$ cat src/rtl/usb_rx_pkg.sv
// usb_rx_pkg: packet/state enums and PID/CRC constants for the USB RX
// sequencer. Optional CRC16 check is enabled by USB_RX_CRC16_CHECK_EN.
package usb_rx_pkg;

   typedef enum logic [2:0] {
      RX_NONE  = 3'd0,
      RX_OUT   = 3'd1,
      RX_IN    = 3'd2,
      RX_DATA0 = 3'd3,
      RX_DATA1 = 3'd4,
      RX_ACK   = 3'd5,
      RX_NAK   = 3'd6,
      RX_STALL = 3'd7
   } rx_packet_t;

   typedef enum logic [2:0] {
      ST_IDLE,
      ST_PID,
      ST_TOKEN,
      ST_DATA,
      ST_HSHAKE,
      ST_DONE,
      ST_ERR_WAIT
   } rx_state_t;

   localparam logic [3:0] PID_OUT   = 4'b0001;
   localparam logic [3:0] PID_IN    = 4'b1001;
   localparam logic [3:0] PID_DATA0 = 4'b0011;
   localparam logic [3:0] PID_DATA1 = 4'b1011;
   localparam logic [3:0] PID_ACK   = 4'b0010;
   localparam logic [3:0] PID_NAK   = 4'b1010;
   localparam logic [3:0] PID_STALL = 4'b1110;

   localparam logic [15:0] CRC16_POLY     = 16'h8005;
   localparam logic [15:0] CRC16_INIT     = 16'hFFFF;
   localparam logic [15:0] CRC16_RESIDUAL = 16'h800D;

endpackage

$ cat src/rtl/usb_rx_if.sv
// usb_rx_if: status inputs from decoder/shift register and FIFO, plus the
// packet/strobe/status outputs. master = datapath side, slave = usb_rx_ctrl.
interface usb_rx_if;
   import usb_rx_pkg::*;

   logic       sync_byte_detected;
   logic       byte_done;
   logic [7:0] rx_byte;
   logic       eop;
   logic       fifo_full;
   rx_packet_t rx_packet;
   logic       store_rx_data;
   logic [7:0] rx_packet_data;
   logic       rx_active;
   logic       rx_data_ready;
   logic       rx_error;

   modport master (
      output sync_byte_detected, byte_done, rx_byte, eop, fifo_full,
      input  rx_packet, store_rx_data, rx_packet_data,
      input  rx_active, rx_data_ready, rx_error
   );

   modport slave (
      input  sync_byte_detected, byte_done, rx_byte, eop, fifo_full,
      output rx_packet, store_rx_data, rx_packet_data,
      output rx_active, rx_data_ready, rx_error
   );

endinterface

$ cat src/rtl/usb_crc16.sv
// usb_crc16: byte-serial USB CRC16 (LSB first). Ports: clk, n_rst, i_clr
// (reload init), i_en (absorb i_data), o_crc_nxt (value after this cycle).
module usb_crc16
   import usb_rx_pkg::*;
(
   input  logic        clk,
   input  logic        n_rst,
   input  logic        i_clr,
   input  logic        i_en,
   input  logic [7:0]  i_data,
   output logic [15:0] o_crc_nxt
);

   logic [15:0] r_crc;
   logic [15:0] w_upd;

   always_comb begin
      w_upd = r_crc;
      for (int i = 0; i < 8; i++) begin
         if (w_upd[15] ^ i_data[i])
            w_upd = {w_upd[14:0], 1'b0} ^ CRC16_POLY;
         else
            w_upd = {w_upd[14:0], 1'b0};
      end
      // lets the FSM judge the residual when eop and the last byte coincide
      o_crc_nxt = i_en ? w_upd : r_crc;
   end

   always_ff @(posedge clk or negedge n_rst) begin
      if (!n_rst)     r_crc <= CRC16_INIT;
      else if (i_clr) r_crc <= CRC16_INIT;
      else if (i_en)  r_crc <= w_upd;
   end

endmodule

$ cat src/rtl/usb_rx_ctrl.sv
// usb_rx_ctrl: USB RX packet sequencer (PID check, body, EOP, FIFO stores).
// Ports: clk, n_rst, bus (usb_rx_if.slave). Macro: USB_RX_CRC16_CHECK_EN.
module usb_rx_ctrl
   import usb_rx_pkg::*;
#(
   parameter int unsigned MAX_DATA_BYTES = 66,
   parameter int unsigned TOKEN_BYTES    = 2
) (
   input  logic     clk,
   input  logic     n_rst,
   usb_rx_if.slave  bus
);

   localparam logic [6:0] LP_MAX = 7'(MAX_DATA_BYTES);
   localparam logic [6:0] LP_TOK = 7'(TOKEN_BYTES);

   rx_state_t  r_state;
   logic [6:0] r_cnt;
   rx_packet_t r_packet;
   logic [7:0] r_data;
   logic       r_store;
   logic       r_active;
   logic       r_ready;
   logic       r_error;

   logic [6:0] w_cnt_inc;
   logic [6:0] w_cnt_nxt;
   logic       w_pid_ok;
   rx_packet_t w_pid_pkt;
   logic       w_sync;
   logic       w_take;
   logic       w_crc_ok;

   always_comb begin
      w_cnt_inc = (r_cnt == 7'h7F) ? r_cnt : r_cnt + 7'd1;
      w_cnt_nxt = bus.byte_done ? w_cnt_inc : r_cnt;
      w_pid_ok  = (bus.rx_byte[7:4] == ~bus.rx_byte[3:0]);
      w_pid_pkt = RX_NONE;
      case (bus.rx_byte[3:0])
         PID_OUT:   w_pid_pkt = RX_OUT;
         PID_IN:    w_pid_pkt = RX_IN;
         PID_DATA0: w_pid_pkt = RX_DATA0;
         PID_DATA1: w_pid_pkt = RX_DATA1;
         PID_ACK:   w_pid_pkt = RX_ACK;
         PID_NAK:   w_pid_pkt = RX_NAK;
         PID_STALL: w_pid_pkt = RX_STALL;
         default:   w_pid_pkt = RX_NONE;
      endcase
      w_sync = (r_state == ST_IDLE) && bus.sync_byte_detected;
      // a DATA byte is accepted only if the FIFO has room and length allows
      w_take = (r_state == ST_DATA) && bus.byte_done &&
               !bus.fifo_full && (w_cnt_inc <= LP_MAX);
   end

`ifdef USB_RX_CRC16_CHECK_EN
   logic [15:0] w_crc_nxt;

   usb_crc16 u_crc (
      .clk       (clk),
      .n_rst     (n_rst),
      .i_clr     (w_sync),
      .i_en      (w_take),
      .i_data    (bus.rx_byte),
      .o_crc_nxt (w_crc_nxt)
   );

   assign w_crc_ok = (w_crc_nxt == CRC16_RESIDUAL);
`else
   assign w_crc_ok = 1'b1;
`endif

   always_ff @(posedge clk or negedge n_rst) begin
      if (!n_rst) begin
         r_state  <= ST_IDLE;
         r_cnt    <= '0;
         r_packet <= RX_NONE;
         r_data   <= '0;
         r_store  <= 1'b0;
         r_active <= 1'b0;
         r_ready  <= 1'b0;
         r_error  <= 1'b0;
      end else begin
         r_store <= 1'b0;
         r_ready <= 1'b0;
         r_error <= 1'b0;
         case (r_state)
            ST_IDLE: begin
               if (w_sync) begin
                  r_state  <= ST_PID;
                  r_active <= 1'b1;
                  r_cnt    <= '0;
                  r_packet <= RX_NONE;
               end
            end
            ST_PID: begin
               if (bus.byte_done && w_pid_ok &&
                   w_pid_pkt != RX_NONE && !bus.eop) begin
                  r_packet <= w_pid_pkt;
                  case (w_pid_pkt)
                     RX_OUT, RX_IN:     r_state <= ST_TOKEN;
                     RX_DATA0, RX_DATA1: r_state <= ST_DATA;
                     default:           r_state <= ST_HSHAKE;
                  endcase
               end else if (bus.byte_done || bus.eop) begin
                  r_state <= ST_ERR_WAIT;
                  r_error <= 1'b1;
               end
            end
            ST_TOKEN: begin
               if (bus.byte_done && w_cnt_inc > LP_TOK) begin
                  r_state <= ST_ERR_WAIT;
                  r_error <= 1'b1;
               end else begin
                  if (bus.byte_done) r_cnt <= w_cnt_inc;
                  if (bus.eop) begin
                     if (w_cnt_nxt == LP_TOK) begin
                        r_state <= ST_DONE;
                        r_ready <= 1'b1;
                     end else begin
                        r_state <= ST_ERR_WAIT;
                        r_error <= 1'b1;
                     end
                  end
               end
            end
            ST_DATA: begin
               if (bus.byte_done && !w_take) begin
                  r_state <= ST_ERR_WAIT;
                  r_error <= 1'b1;
               end else begin
                  if (w_take) begin
                     r_cnt   <= w_cnt_inc;
                     r_data  <= bus.rx_byte;
                     r_store <= 1'b1;
                  end
                  if (bus.eop) begin
                     if (w_cnt_nxt >= 7'd2 && w_crc_ok) begin
                        r_state <= ST_DONE;
                        r_ready <= 1'b1;
                     end else begin
                        r_state <= ST_ERR_WAIT;
                        r_error <= 1'b1;
                     end
                  end
               end
            end
            ST_HSHAKE: begin
               if (bus.byte_done) begin
                  r_state <= ST_ERR_WAIT;
                  r_error <= 1'b1;
               end else if (bus.eop) begin
                  r_state <= ST_DONE;
                  r_ready <= 1'b1;
               end
            end
            ST_DONE: begin
               r_state  <= ST_IDLE;
               r_active <= 1'b0;
            end
            ST_ERR_WAIT: begin
               if (bus.eop) begin
                  r_state  <= ST_IDLE;
                  r_active <= 1'b0;
               end
            end
            default: begin
               r_state  <= ST_IDLE;
               r_active <= 1'b0;
            end
         endcase
      end
   end

   assign bus.rx_packet      = r_packet;
   assign bus.store_rx_data  = r_store;
   assign bus.rx_packet_data = r_data;
   assign bus.rx_active      = r_active;
   assign bus.rx_data_ready  = r_ready;
   assign bus.rx_error       = r_error;

endmodule

$ cat src/flat_wrapper.sv
// flat-port wrapper written by rule: the top's interface ports become plain ports
module usb_rx_ctrl_flat import usb_rx_pkg::*;
#(
   parameter int unsigned MAX_DATA_BYTES = 66,
   parameter int unsigned TOKEN_BYTES    = 2
)
  (clk, n_rst, bus_sync_byte_detected, bus_byte_done, bus_rx_byte, bus_eop, bus_fifo_full, bus_rx_packet, bus_store_rx_data, bus_rx_packet_data, bus_rx_active, bus_rx_data_ready, bus_rx_error);
  usb_rx_if bus_i ();
  input  logic clk;
  input  logic n_rst;
  input wire logic [$bits(bus_i.sync_byte_detected)-1:0] bus_sync_byte_detected;
  input wire logic [$bits(bus_i.byte_done)-1:0] bus_byte_done;
  input wire logic [$bits(bus_i.rx_byte)-1:0] bus_rx_byte;
  input wire logic [$bits(bus_i.eop)-1:0] bus_eop;
  input wire logic [$bits(bus_i.fifo_full)-1:0] bus_fifo_full;
  output wire logic [$bits(bus_i.rx_packet)-1:0] bus_rx_packet;
  output wire logic [$bits(bus_i.store_rx_data)-1:0] bus_store_rx_data;
  output wire logic [$bits(bus_i.rx_packet_data)-1:0] bus_rx_packet_data;
  output wire logic [$bits(bus_i.rx_active)-1:0] bus_rx_active;
  output wire logic [$bits(bus_i.rx_data_ready)-1:0] bus_rx_data_ready;
  output wire logic [$bits(bus_i.rx_error)-1:0] bus_rx_error;
  assign bus_i.sync_byte_detected = bus_sync_byte_detected;
  assign bus_i.byte_done = bus_byte_done;
  assign bus_i.rx_byte = bus_rx_byte;
  assign bus_i.eop = bus_eop;
  assign bus_i.fifo_full = bus_fifo_full;
  assign bus_rx_packet = bus_i.rx_packet;
  assign bus_store_rx_data = bus_i.store_rx_data;
  assign bus_rx_packet_data = bus_i.rx_packet_data;
  assign bus_rx_active = bus_i.rx_active;
  assign bus_rx_data_ready = bus_i.rx_data_ready;
  assign bus_rx_error = bus_i.rx_error;
  usb_rx_ctrl #(.MAX_DATA_BYTES(MAX_DATA_BYTES), .TOKEN_BYTES(TOKEN_BYTES)) u_core (.clk(clk), .n_rst(n_rst), .bus(bus_i));
endmodule
$ cat config.mk
export PLATFORM = ihp-sg13g2
export DESIGN_NAME = usb_rx_ctrl_flat
export DESIGN_NICKNAME = d
export VERILOG_FILES = /design/src/rtl/usb_rx_pkg.sv /design/src/rtl/usb_rx_if.sv /design/src/rtl/usb_crc16.sv /design/src/rtl/usb_rx_ctrl.sv /design/src/flat_wrapper.sv
export SDC_FILE = /design/constraint.sdc
export NUM_CORES = 1
export LEC_CHECK = 0
export ABC_AREA = 1
export BUFFER_PORTS_ARGS = -buffer_cell sg13g2_buf_2
export CAP_MARGIN = 20
export CORE_MARGIN = 20
export CORE_UTILIZATION = 55
export DETAILED_ROUTE_END_ITERATION = 7
export PLACE_DENSITY = 0.79
export RECOVER_POWER = 100
export SYNTH_ARGS = -nofsm -noshare
export SYNTH_HDL_FRONTEND = slang
export SYNTH_SLANG_ARGS = --single-unit
export TNS_END_PERCENT = 20
$ cat constraint.sdc
create_clock -name clk -period 1.82 [get_ports clk]
set_clock_uncertainty 0.2 [all_clocks]
set_input_delay 0.364 -clock clk [delete_from_list [all_inputs] [get_ports clk]]
set_output_delay 0.364 -clock clk [all_outputs]
set_load 0.005 [all_outputs]
# Word level (Yosys, flattened, before mapping)

Index checks and enable logic that the tools add are counted.

Bits in registers: 25
Bits of input ports: 14
Output and inout port bits: 15
Word-level logic and storage cells: 119

Add/sub/neg operators: 1
Order comparisons: 3
Equal/unequal tests: 29
Mux-type cells: 50
Bitwise gates (word level): 3
Reduce and logical (&&, ||, !) cells: 25

Operators by type and width:

| operator                                               | count |
|---|---|
| 2-to-1 mux 7 bit                                       | 6 |
| 2-to-1 mux 3 bit                                       | 12 |
| 2-to-1 mux 1 bit                                       | 22 |
| case mux 3 bit (7 select lines)                        | 1 |
| case mux 7 bit (3 select lines)                        | 1 |
| case mux 3 bit (6 select lines)                        | 1 |
| equality test 4 bit (second input constant)            | 4 |
| equality test 3 x 2 -> 1 bit (second input constant)   | 4 |
| case mux 3 bit (2 select lines)                        | 2 |
| equality test 3 bit (second input constant)            | 3 |
| logical AND 1 bit                                      | 9 |
| AND reduction 3 bit                                    | 3 |
| equality test 4 x 2 -> 1 bit (second input constant)   | 2 |
| adder 7 x 1 -> 7 bit (second input constant)           | 1 |
| equality test 7 x 2 -> 1 bit (second input constant)   | 1 |
| equality test 7 bit (second input constant)            | 1 |
| >= comparator 7 x 2 -> 1 bit (second input constant)   | 1 |
| > comparator 7 x 2 -> 1 bit (second input constant)    | 1 |
| less-or-equal comparator 7 bit (second input constant) | 1 |
| equality test 3 x 1 -> 1 bit (second input constant)   | 2 |
| inequality test 2 x 1 -> 1 bit (second input constant) | 3 |
| inequality test 2 bit (second input constant)          | 3 |
| inequality test 3 bit (second input constant)          | 2 |
| case mux 1 bit (3 select lines)                        | 2 |
| other kinds (17)                                       | 23 |

# Logic depth before layout (Yosys ltp)

Gate-level depths: netlist of the first run.

Depth after elaboration: 8
Gate-level depth with buffers: 14
Gate-level depth less buffers: 14

# Worst setup path before layout of the first run

No wires, ideal clock.

Kind: input-to-reg
Start point: in bus_rx_byte[3]
End point: reg u_core.r_state[1]
Library setup time: 0.119 ns
Arrival: 1.265 ns
Required time: 1.501 ns
Slack: 0.236 ns
Stages on the path: 11
Buffers on the path: 1
Cell sequence: buf_1 -> a21oi_1 -> nor4_1 -> nand4_1 -> nand2_1 -> o21ai_1 -> nand2b_1 -> a21oi_1 -> nand2_1 -> nand2_1 -> nand2_1

Cells in the longest elaborated chain, start to end: 7

Ends and longest elaborated chain:

| item                                                                   | line                                 | source |
|---|---|---|
| start, declared                                                        | flat_wrapper.sv:13                   | `input wire logic [$bits(bus_i.rx_byte)-1:0] bus_rx_byte;` |
| equality test 4 bit, or another cell as far along                      | usb_rx_ctrl.sv:39                    | `case (bus.rx_byte[3:0])` |
| case mux 3 bit (7 select lines) or equality test 4 bit (tied branches) | usb_rx_ctrl.sv:39, usb_rx_ctrl.sv:37 |  |
| equality test 3 x 2 -> 1 bit, or another cell as far along             | usb_rx_ctrl.sv:99                    | `case (w_pid_pkt)` |
| OR reduction 2 bit or logical AND 1 bit (tied branches)                | usb_rx_ctrl.sv:99, usb_rx_ctrl.sv:96 |  |
| case mux 3 bit (2 select lines) or logical AND 1 bit (tied branches)   | usb_rx_ctrl.sv:99, usb_rx_ctrl.sv:97 |  |
| 2-to-1 mux 3 bit or inequality test 3 x 1 -> 1 bit (tied branches)     | n/a                                  |  |
| case mux 3 bit (6 select lines) or AND reduction 6 bit (tied branches) | n/a                                  |  |
| end signal, assigned                                                   | usb_rx_ctrl.sv:89                    | `r_state <= ST_PID;` |
| end signal, assigned                                                   | usb_rx_ctrl.sv:100                   | `RX_OUT, RX_IN: r_state <= ST_TOKEN;` |
| end signal, assigned                                                   | usb_rx_ctrl.sv:101                   | `RX_DATA0, RX_DATA1: r_state <= ST_DATA;` |
| end, declared                                                          | usb_rx_ctrl.sv:17                    | `rx_state_t r_state;` |

Several ways; a longest one is shown, not always the timed one.
A chain may end at the register's enable or synchronous reset.

# Worst setup path in the final report of the first run

Start point: reg u_core.r_cnt[2]
End point: reg u_core.r_cnt[3]

Cells in the longest elaborated chain, start to end: 8

Ends and longest elaborated chain:

| item                                                        | line               | source |
|---|---|---|
| start, declared                                             | usb_rx_ctrl.sv:18  | `logic [6:0] r_cnt;` |
| start signal, assigned                                      | usb_rx_ctrl.sv:114 | `if (bus.byte_done) r_cnt <= w_cnt_inc;` |
| start signal, assigned                                      | usb_rx_ctrl.sv:132 | `r_cnt <= w_cnt_inc;` |
| adder 7 x 1 -> 7 bit or equality test 7 bit (tied branches) | usb_rx_ctrl.sv:35  | `w_cnt_inc = (r_cnt == 7'h7F) ? r_cnt : r_cnt + 7'd1;` |
| 2-to-1 mux 7 bit *                                          | usb_rx_ctrl.sv:35  |  |
| less-or-equal comparator 7 bit                              | usb_rx_ctrl.sv:52  | `!bus.fifo_full && (w_cnt_inc <= LP_MAX);` |
| logical AND 1 bit                                           | usb_rx_ctrl.sv:52  |  |
| logical NOT 1 bit                                           | usb_rx_ctrl.sv:127 | `if (bus.byte_done && !w_take) begin` |
| logical AND 1 bit                                           | usb_rx_ctrl.sv:127 |  |
| inequality test 2 bit (no source line)                      | n/a                |  |
| AND reduction 5 bit (no source line)                        | n/a                |  |

Every way passes the cells marked *; elsewhere a longest branch is shown, timed or not. The select of a mux whose other input is x is not followed.

==> impl_metrics.ini, run 1 <==
[timing]
tns_ns = 0
period_minus_slack_ns = 1.64
setup_viol = 0
max_slew.worst_pin.slew_ns = 0.219
setup_slack_ns = 0.178
fin_crit_sh = 0.902
drv_slew = 0
grt_setup_unrepaired = yes
hold_violations = 0
drv_fanout = 0
slew_headroom = 0.913
clock.fmax_ghz = 0.609

[critical_path]
cp_max_fo = 8
ff2ff_path_depth = 12
worst_path_most_repeated_cell = nand2_2
cp.arrival_ns = 1.51
max_stage_delay_ns = 0.21
start_kind = register
critPathKind = reg -> reg
required_ns = 1.69
crit_path_end_kind = register
path_cells = inv_1, nor3_2, xnor2_1, nand2_1, nor2_1, nand3_1, nand2_2, nand2_2, o21ai_1, nand2_2, buf_8, o21ai_1
cpMaxStageDelayCell = dfrbpq_1

[yosys]
synth-compound-area-share = 0.138
synthTopCellsByArea = dfrbpq_1, nand2_1, o21ai_1, nor2_1, inv_1
synth_comb_area_leader = simple AND/OR/NAND/NOR gates
ys_seq_elements = 25
avgSynthCellArea_um2 = 12.9
synth_xor_area_frac = 0.0147
yosysSeqAreaShare = 0.413
synth_nets = 244
synth_mux_area_frac = 0.0306
ys_types = 27
yosys.area_share.simple = 0.331
synth.cell_area_um2 = 2960
synth.top_cell.area_share = 0.413
syn_inst = 230
ys_warn_count = 1
synth_top_area_cell = dfrbpq_1

[floorplan]
n_tap_cell = 0
start_util = 0.597
die_area_um2 = 12900
die_y_um = 113
core_area_um2 = 4960
placementRows = 18
die_w_um = 113
io_pins = 29

[clocking]
root_buffer = buf_4
cts.path.max_buffers = 2
clk_latency_ns = 0.20
clkTransAtPathRegs_ns = 0.05
htreeDepth = 2
numCtsBuffers = 5
holdBufCountCts = 0
clock_sinks = 25
cts_tree = done

[global_routing]
grt_usage = 0.0651
grt_max_degree = 9
overflow = 0
antenna_found_initial = 0
grt_pass1_vias = 1620
grt_pass1_wl_mm = 9.39

[power]
leakagePower_nw = 107
powerDensity_nw_per_um2 = 574
ir_drop_uv = 4810
power_mw = 1.97
p_switching_uw = 601
seqPwrFrac = 0.535
swShare = 0.305
internal_power_mw = 1.37
power_frac_comb = 0.348
pwr-share-clk = 0.117

[placed_design]
finalWeightedCongestion = 0.474
place_hpwl_mm = 4.63
io_buffers = 28
dp_slack_ns = 0.0600

[cells_and_area]
final_cell_mix = nand2_1, inv_1, buf_1, dfrbpq_1, o21ai_1
n_antenna_cell = 0
layout_commonest_cell = nand2_1
area_growth_pct = 16.0
fin_nets = 295
drive_above_1_share = 0.142

[detailed_routing]
drc = 0
finalWirelength_mm = 5.71
viasPerCell = 5.73
avgRoutedWirePerCell_um = 20.2
drtPass1Iterations = 4
antenna_left = 0
vias = 1615
drt_iter0_markers = 72

[min_path]
hold_path_depth = 2
min_path_type = reg -> reg

[run_status]
status = complete, no violations

[run]
max_cap_viol_count = 0
[through the flow]
stage / utilization / hold slack [ns] / cells / instance area, um^2
detailed placement: 0.670 / 0.0848 / 271 / 3330
global route: 0.692 / 0.118 / 282 / 3440
global placement: 0.670 / 0.0768 / 271 / 3330
CTS: 0.688 / 0.0994 / 279 / 3420
floorplan: - / 0.0752 / 230 / 2960
finish: 0.692 / 0.0946 / 282 / 3440
[cell families (layout without fill, tap and decap cells)]
logic type	after synthesis	in the layout
buffers and inverters	34	86
DFF	25	25
AOI/OAI and AO/OA	43	43
muxes	5	5
xor gates and xnor gates	3	3
and+or+nand+nor	120	120
[repair_timing]
item / in CTS / in global routing
resized for setup: 0 / 7
setup buffers: 0 / 3
setup endpoints to repair: 0 / 9
[per-layer routing]
metal	GRT usage	vias to the layer above	wire, um
Metal1	-	872	-
Metal2	0.160	717	2930
Metal3	0.107	26	2660
Metal4	0	0	114
Metal5	0	-	0
[power groups by stage]
| stage | sequential [mW] | clock [mW] | combinational [mW] |
|---|---|---|---|
| detailed placement | 1.07 | 0 | 0.695 |
| global route | 1.07 | 0.259 | 0.782 |
| global placement | 1.06 | 0 | 0.690 |
| floorplan | 1.05 | 0 | 0.473 |
| finish | 1.06 | 0.231 | 0.686 |
| CTS | 1.06 | 0.238 | 0.699 |
[cell usage after synthesis (all sizes together)]
library cell and count:
a221oi 2, and2 1, nor3 5, a22oi 5, nand3 14, mux2 5
nand2 61, buf 4, nor2 25, inv 30, nand4 2, or2 1
a21oi 13, nor2b 3, xor2 1, dfrbpq 25, o21ai 23, xnor2 2
nor4 1, nand2b 7
[worst max-delay path: cells and delay by family, from the launching register on]
kind	cells	cell delay [ns]
compound gates	2	0.16
flops	1	0.21
simple gates	7	0.63
xor+xnor	1	0.13
buf+inv	2	0.18
[flip-flops by register name, summed over array words and instances (netlist names)]
register,flops
u_core.bus.rx_packet_data,8
u_core.r_cnt,7
u_core.bus.rx_packet,3
u_core.r_state,3
u_core.bus.rx_active,1
u_core.bus.rx_data_ready,1
u_core.bus.rx_error,1
u_core.bus.store_rx_data,1
[final timing paths]
path / from / slack (ns) / endpoint
worst max-delay path: u_core.r_cnt[2]$_DFFE_PN0P_ / 0.18 / u_core.r_cnt[3]$_DFFE_PN0P_
worst min-delay path: u_core.bus.rx_packet_data[6]$_DFFE_PN0P_ / 0.09 / u_core.bus.rx_packet_data[6]$_DFFE_PN0P_
worst max register to register: u_core.r_cnt[2]$_DFFE_PN0P_ / 0.18 / u_core.r_cnt[3]$_DFFE_PN0P_
worst min register to register: u_core.bus.rx_packet_data[6]$_DFFE_PN0P_ / 0.09 / u_core.bus.rx_packet_data[6]$_DFFE_PN0P_
max in group asynchronous: n_rst / 0.84 / u_core.r_cnt[2]$_DFFE_PN0P_
min in group asynchronous: n_rst / 0.29 / u_core.r_state[1]$_DFFE_PN0P_
[layout make-up]
| cell class | instances | area [um^2] |
|---|---|---|
| multi-input combinational | 171 | 1550 |
| sequential | 25 | 1230 |
| clock inverter | 3 | 16.3 |
| clock buffer | 5 | 72.6 |
| fill | 276 | 1530 |
| timing repair buffer | 48 | 408 |
| inverter | 30 | 167 |
Power figures use the tool's default switching activity.
==> run 2: changes to the inputs <==
- CELL_PAD_IN_SITES_DETAIL_PLACEMENT: default -> 1
- CELL_PAD_IN_SITES_GLOBAL_PLACEMENT: default -> 1
- CORE_MARGIN: 20 -> 17
- CORE_UTILIZATION: 55 -> 43
- PLACE_DENSITY: 0.79 -> default
- PLACE_DENSITY_LB_ADDON: default -> 0.1
==> run 2 against run 1 <==
- sequential share of layout area barely moved
- routed wire length rose by 8.8%
- clock-buffer cell count did not move
- total power rose by 0.95%
- sequential cell count did not move
- critical path depth rose by 1
- via count fell by 0.43%
- combinational power rose by 2.9%
- first-iteration DRC count fell by 6.9%
- utilization fell by 17 points
- global-route usage barely moved
- non-clock buffer count fell by 1
- largest power group unchanged
==> impl_metrics.ini, run 2 (synthesis gave the netlist of run 1 again) <==
[run_status]
status = complete, no violations

[power]
pwr-share-clk = 0.117
swShare = 0.309
power_frac_comb = 0.355
internal_power_mw = 1.38
p_switching_uw = 615
ir_drop_uv = 5030
powerDensity_nw_per_um2 = 578
leakagePower_nw = 176
seqPwrFrac = 0.529

[critical_path]
r2r_end = u_core.r_state[2]$_DFFE_PN0P_
cp.arrival_ns = 1.57
start_kind = register
required_ns = 1.70
rrSetupSlack_ns = 0.13
worstSetupStartpoint = u_core.r_cnt[0]$_DFFE_PN0P_
ff2ff_path_depth = 13
r2r-start = u_core.r_cnt[0]$_DFFE_PN0P_
endpoint = u_core.r_state[2]$_DFFE_PN0P_
critPathKind = reg -> reg
crit_path_end_kind = register
cp_max_fo = 3

[clocking]
clkTransAtPathRegs_ns = 0.06
holdBufCountCts = 0
root_buffer = buf_4
cts_tree = done
htreeDepth = 2
numCtsBuffers = 5
clock_sinks = 25
cts.path.max_buffers = 2
clk_latency_ns = 0.20

[placed_design]
finalWeightedCongestion = 0.472
place_hpwl_mm = 5.06
io_buffers = 28

[global_routing]
grt_pass1_wl_mm = 10.3
grt_max_degree = 9
grt_usage = 0.0651
overflow = 0
antenna_found_initial = 0
grt_pass1_vias = 1768
top_usage_layer = Metal2
use_metal2 = 0.146
metal3_usage = 0.117
grtUsagemetal4 = 0

[floorplan]
start_util = 0.452
core_area_um2 = 6550
io_pins = 29
die_y_um = 117
placementRows = 21
n_tap_cell = 0
die_w_um = 117
die_area_um2 = 13700

[cells_and_area]
layout_commonest_cell = nand2_1
final_cell_mix = nand2_1, inv_1, buf_1, o21ai_1, dfrbpq_1
n_antenna_cell = 0
largest_reg_flops = 8
drive_above_1_share = 0.153
area_growth_pct = 16.2
fin_util = 0.525
fin_nets = 294

[detailed_routing]
drtPass1Iterations = 4
avgRoutedWirePerCell_um = 22.1
drt_iter0_markers = 67
viasPerCell = 5.72
vias = 1608
finalWirelength_mm = 6.21
drc = 0
antenna_left = 0

[timing]
hold_slack_ns = 0.0888
slew_headroom = 0.911
drv_slew = 0
period_minus_slack_ns = 1.69
max_slew.worst_pin.slew_ns = 0.222
drv_fanout = 0
setup_viol = 0
fin_crit_sh = 0.928
clock.fmax_ghz = 0.592
hold_violations = 0

[min_path]
min_path_type = reg -> reg
min_from = u_core.bus.rx_packet_data[2]$_DFFE_PN0P_

[run]
max_cap_viol_count = 0
-- run 2: changes by cell type in the layout (fill, tap and decap cells not counted) --
cell and change:
dfrbpq_2 +2, buf_1 -1, nor2_1 -2, a21oi_1 +1, nand2_1 -1, a21oi_2 -1, dfrbpq_1 -2, inv_1 +1
nor2_2 +2, nand2_2 +1, buf_2 -1, buf_4 +1, inv_2 -1
-- run 2: power by group through the flow --
stage | registers (mW) | logic [mW] | clock network, mW
2_1_floorplan | 1.05 | 0.473 | 0
3_3_place_gp | 1.06 | 0.702 | 0
3_5_place_dp | 1.07 | 0.712 | 0
4_1_cts | 1.05 | 0.717 | 0.244
5_1_grt | 1.07 | 0.808 | 0.267
6_report | 1.05 | 0.706 | 0.233
-- run 2: per-stage QoR --
stage,TNS (ns),setup WS [ns],instance area [um^2],power (mW),std cells
4_1_cts,0,0.112,3410,2.02,277
3_5_place_dp,0,0.0492,3320,1.78,269
5_1_grt,-0.0272,-0.0167,3440,2.14,281
6_report,0,0.131,3440,1.99,281
3_3_place_gp,0,0.127,3320,1.76,269
2_1_floorplan,0,0.236,2960,1.52,230
-- run 2: what timing repair did --
action / in CTS / in global routing
hold endpoints to repair: 0 / 0
setup buffers: 0 / 4
resized for setup: 0 / 9
endpoints found under the setup margin: 0 / 9
-- run 2: final cells by class --
| class | count | area (um^2) |
|---|---|---|
| inverters | 30 | 165 |
| fillers | 508 | 3110 |
| repair buffers | 47 | 406 |
| multi-input cells | 171 | 1550 |
| flip-flops and latches | 25 | 1230 |
| clock buffers | 5 | 72.6 |
| clock inverters | 3 | 16.3 |
-- run 2: worst min-delay path by stage --
| stage | depth (start not counted) | slack, ns | endpoint |
|---|---|---|---|
| 3_3_place_gp | 2 | 0.08 | u_core.bus.rx_packet_data[6]$_DFFE_PN0P_ |
| 3_5_place_dp | 2 | 0.08 | u_core.bus.rx_packet_data[2]$_DFFE_PN0P_ |
| 4_1_cts | 2 | 0.09 | u_core.bus.rx_packet_data[2]$_DFFE_PN0P_ |
| 6_report | 2 | 0.09 | u_core.bus.rx_packet_data[2]$_DFFE_PN0P_ |
| 5_1_grt | 2 | 0.10 | u_core.bus.rx_packet_data[1]$_DFFE_PN0P_ |
| 2_1_floorplan | 2 | 0.08 | u_core.bus.rx_packet[2]$_DFFE_PN0P_ |
-- run 2: worst max-delay path: stages (launching register included) --
cell and delay (ns):
dfrbpq_2 0.21, nand2_2 0.06, nor3_2 0.14, xnor2_1 0.13, nand2_1 0.09, nor2_2 0.07, nand3_1 0.10, nand2_2 0.04
nand2_2 0.07, nand2_2 0.05, nand2_2 0.07, o21ai_1 0.18, nand2_1 0.10, nand2_1 0.04
-- run 2: layer usage --
| metal | up-vias | wire length (um) |
|---|---|---|
| Metal1 | 871 | - |
| Metal5 | - | 12 |
| Metal2 | 711 | 3020 |
| Metal4 | 4 | 123 |
| Metal3 | 22 | 3060 |
==> run 3: changes to the inputs <==
- PLACE_DENSITY: default -> 0.9
- PLACE_DENSITY_LB_ADDON: 0.1 -> default
==> run 3 against run 2 <==
- clock-buffer cell count stayed put
- largest cell class unchanged
- sequential share of layout area down 0.41 points
- via count is 3.0% higher
- critical path depth rose by 1
- cell count up 2.1%
- sequential power barely moved
- non-clock buffer count rose by 6
- utilization up 0.53 points
- critical path type unchanged
- global-route usage barely moved
- die area unchanged
==> impl_metrics.ini, run 3 (synthesis gave the netlist of run 1 again) <==
[run_status]
status = complete, no violations

[global_routing]
grt_pass1_wl_mm = 10.4
grt_max_degree = 9
antenna_found_initial = 0
grt_usage = 0.0656
use_metal2 = 0.173
top_usage_layer = Metal2
metal3_usage = 0.0977
overflow = 0
grtUsagemetal4 = 0.00139
grt_pass1_vias = 1704

[critical_path]
cp.arrival_ns = 1.60
ff2ff_path_depth = 14
critPathKind = reg -> reg
rrSetupSlack_ns = 0.11
crit_path_end_kind = register
r2r-start = u_core.r_cnt[1]$_DFFE_PN0P_
r2r_end = u_core.r_state[1]$_DFFE_PN0P_
required_ns = 1.71
worstSetupStartpoint = u_core.r_cnt[1]$_DFFE_PN0P_
cp_max_fo = 3
start_kind = register
endpoint = u_core.r_state[1]$_DFFE_PN0P_

[placed_design]
finalWeightedCongestion = 0.456
io_buffers = 28
dp.cells = 273
place_hpwl_mm = 5.15

[detailed_routing]
avgRoutedWirePerCell_um = 22.6
drtPass1Iterations = 4
wl_metal3_mm = 2.72
vias = 1656
finalWirelength_mm = 6.50
wl_metal2_mm = 3.62
route.metal4.wl_um = 154
antenna_left = 0
viasPerCell = 5.77
drt_iter0_markers = 91
drc = 0

[cells_and_area]
n_antenna_cell = 0
layout_commonest_cell = nand2_1
largest_reg_flops = 8
final_cell_mix = nand2_1, buf_1, inv_1, o21ai_1, dfrbpq_1
drive_above_1_share = 0.143
fin_cells = 287
area_growth_pct = 17.3
fin_nets = 300

[clocking]
clk_latency_ns = 0.20
holdBufCountCts = 0
cts.path.max_buffers = 2
root_buffer = buf_4
numCtsBuffers = 5
htreeDepth = 2
cts_tree = done
clkTransAtPathRegs_ns = 0.05
clock_sinks = 25

[floorplan]
die_w_um = 117
n_tap_cell = 0
die_y_um = 117
core_area_um2 = 6550
placementRows = 21
die_area_um2 = 13700
io_pins = 29
start_util = 0.452

[min_path]
min_path_type = reg -> reg

[power]
powerDensity_nw_per_um2 = 578
p_switching_uw = 624
leakagePower_nw = 174
seqPwrFrac = 0.523
swShare = 0.310
pwr-share-clk = 0.115
power_frac_comb = 0.362
power_mw = 2.01
ir_drop_uv = 4620
internal_power_mw = 1.39

[timing]
setup_viol = 0
period_minus_slack_ns = 1.71
hold_slack_ns = 0.0995
fin_crit_sh = 0.939
drv_slew = 0
slew_headroom = 0.907
clock.fmax_ghz = 0.585
drv_fanout = 0
max_slew.worst_pin.slew_ns = 0.234
hold_violations = 0

[run]
max_cap_viol_count = 0
## run 3: cell types whose count changed in the layout (fill, tap and decap cells not counted), sizes merged
cell | previous run | this run
buf | 52 | 58
## run 3: final cells by class
cell class	instances	area (um^2)
inverters	30	167
clock buffers	5	72.6
fillers	510	3080
repair buffers	53	445
multi-input cells	171	1550
flip-flops and latches	25	1230
clock inverters	3	16.3
## run 3: critical path, stage by stage, from the launching register on
cell and delay (ns):
dfrbpq_2 0.20, nand2_2 0.07, nor3_2 0.14, xnor2_1 0.13
buf_1 0.10, nand2_1 0.09, a21oi_2 0.09, nand2_1 0.06
nor2_1 0.10, nand2_1 0.10, buf_1 0.10, a21oi_1 0.08
nand2_1 0.07, nand2_1 0.04, nand2_1 0.04
## run 3: metal layers
| layer | vias up | share of wire |
|---|---|---|
| Metal1 | 882 | - |
| Metal5 | - | 0 |
| Metal2 | 748 | 0.56 |
| Metal3 | 26 | 0.42 |
| Metal4 | 0 | 0.024 |
## run 3: timing repair
action | 4_1_cts | 5_1_grt
gates resized for setup | 0 | 7
setup buffers | 0 | 6
setup endpoints to repair | 0 | 11
## run 3: worst min-delay path by stage
stage	start	endpoint	slack [ns]	cells after the start
3_3_place_gp	u_core.bus.rx_packet_data[1]$_DFFE_PN0P_	u_core.bus.rx_packet_data[1]$_DFFE_PN0P_	0.08	2
3_5_place_dp	u_core.bus.rx_packet_data[2]$_DFFE_PN0P_	u_core.bus.rx_packet_data[2]$_DFFE_PN0P_	0.09	2
6_report	u_core.bus.rx_packet_data[6]$_DFFE_PN0P_	u_core.bus.rx_packet_data[6]$_DFFE_PN0P_	0.1	2
2_1_floorplan	u_core.bus.rx_packet[2]$_DFFE_PN0P_	u_core.bus.rx_packet[2]$_DFFE_PN0P_	0.08	2
5_1_grt	u_core.bus.rx_packet_data[0]$_DFFE_PN0P_	u_core.bus.rx_packet_data[0]$_DFFE_PN0P_	0.12	2
4_1_cts	u_core.bus.rx_packet_data[6]$_DFFE_PN0P_	u_core.bus.rx_packet_data[6]$_DFFE_PN0P_	0.11	2
## run 3: power groups by stage
stage,clock network (mW),logic [mW],registers (mW)
after CTS,0.239,0.730,1.05
after global placement,0,0.709,1.06
after detailed placement,0,0.725,1.06
after global routing,0.260,0.831,1.07
after floorplan,0,0.473,1.05
final,0.232,0.727,1.05
## run 3: metrics by stage
stage	setup WS, ns	instance area, um^2	utilization	setup TNS, ns
floorplan	0.236	2960	-	0
global placement	0.0988	3360	0.512	0
detailed placement	0.0596	3360	0.512	0
CTS	0.0522	3450	0.526	0
global route	-0.0269	3480	0.530	-0.0866
finish	0.112	3480	0.530	0
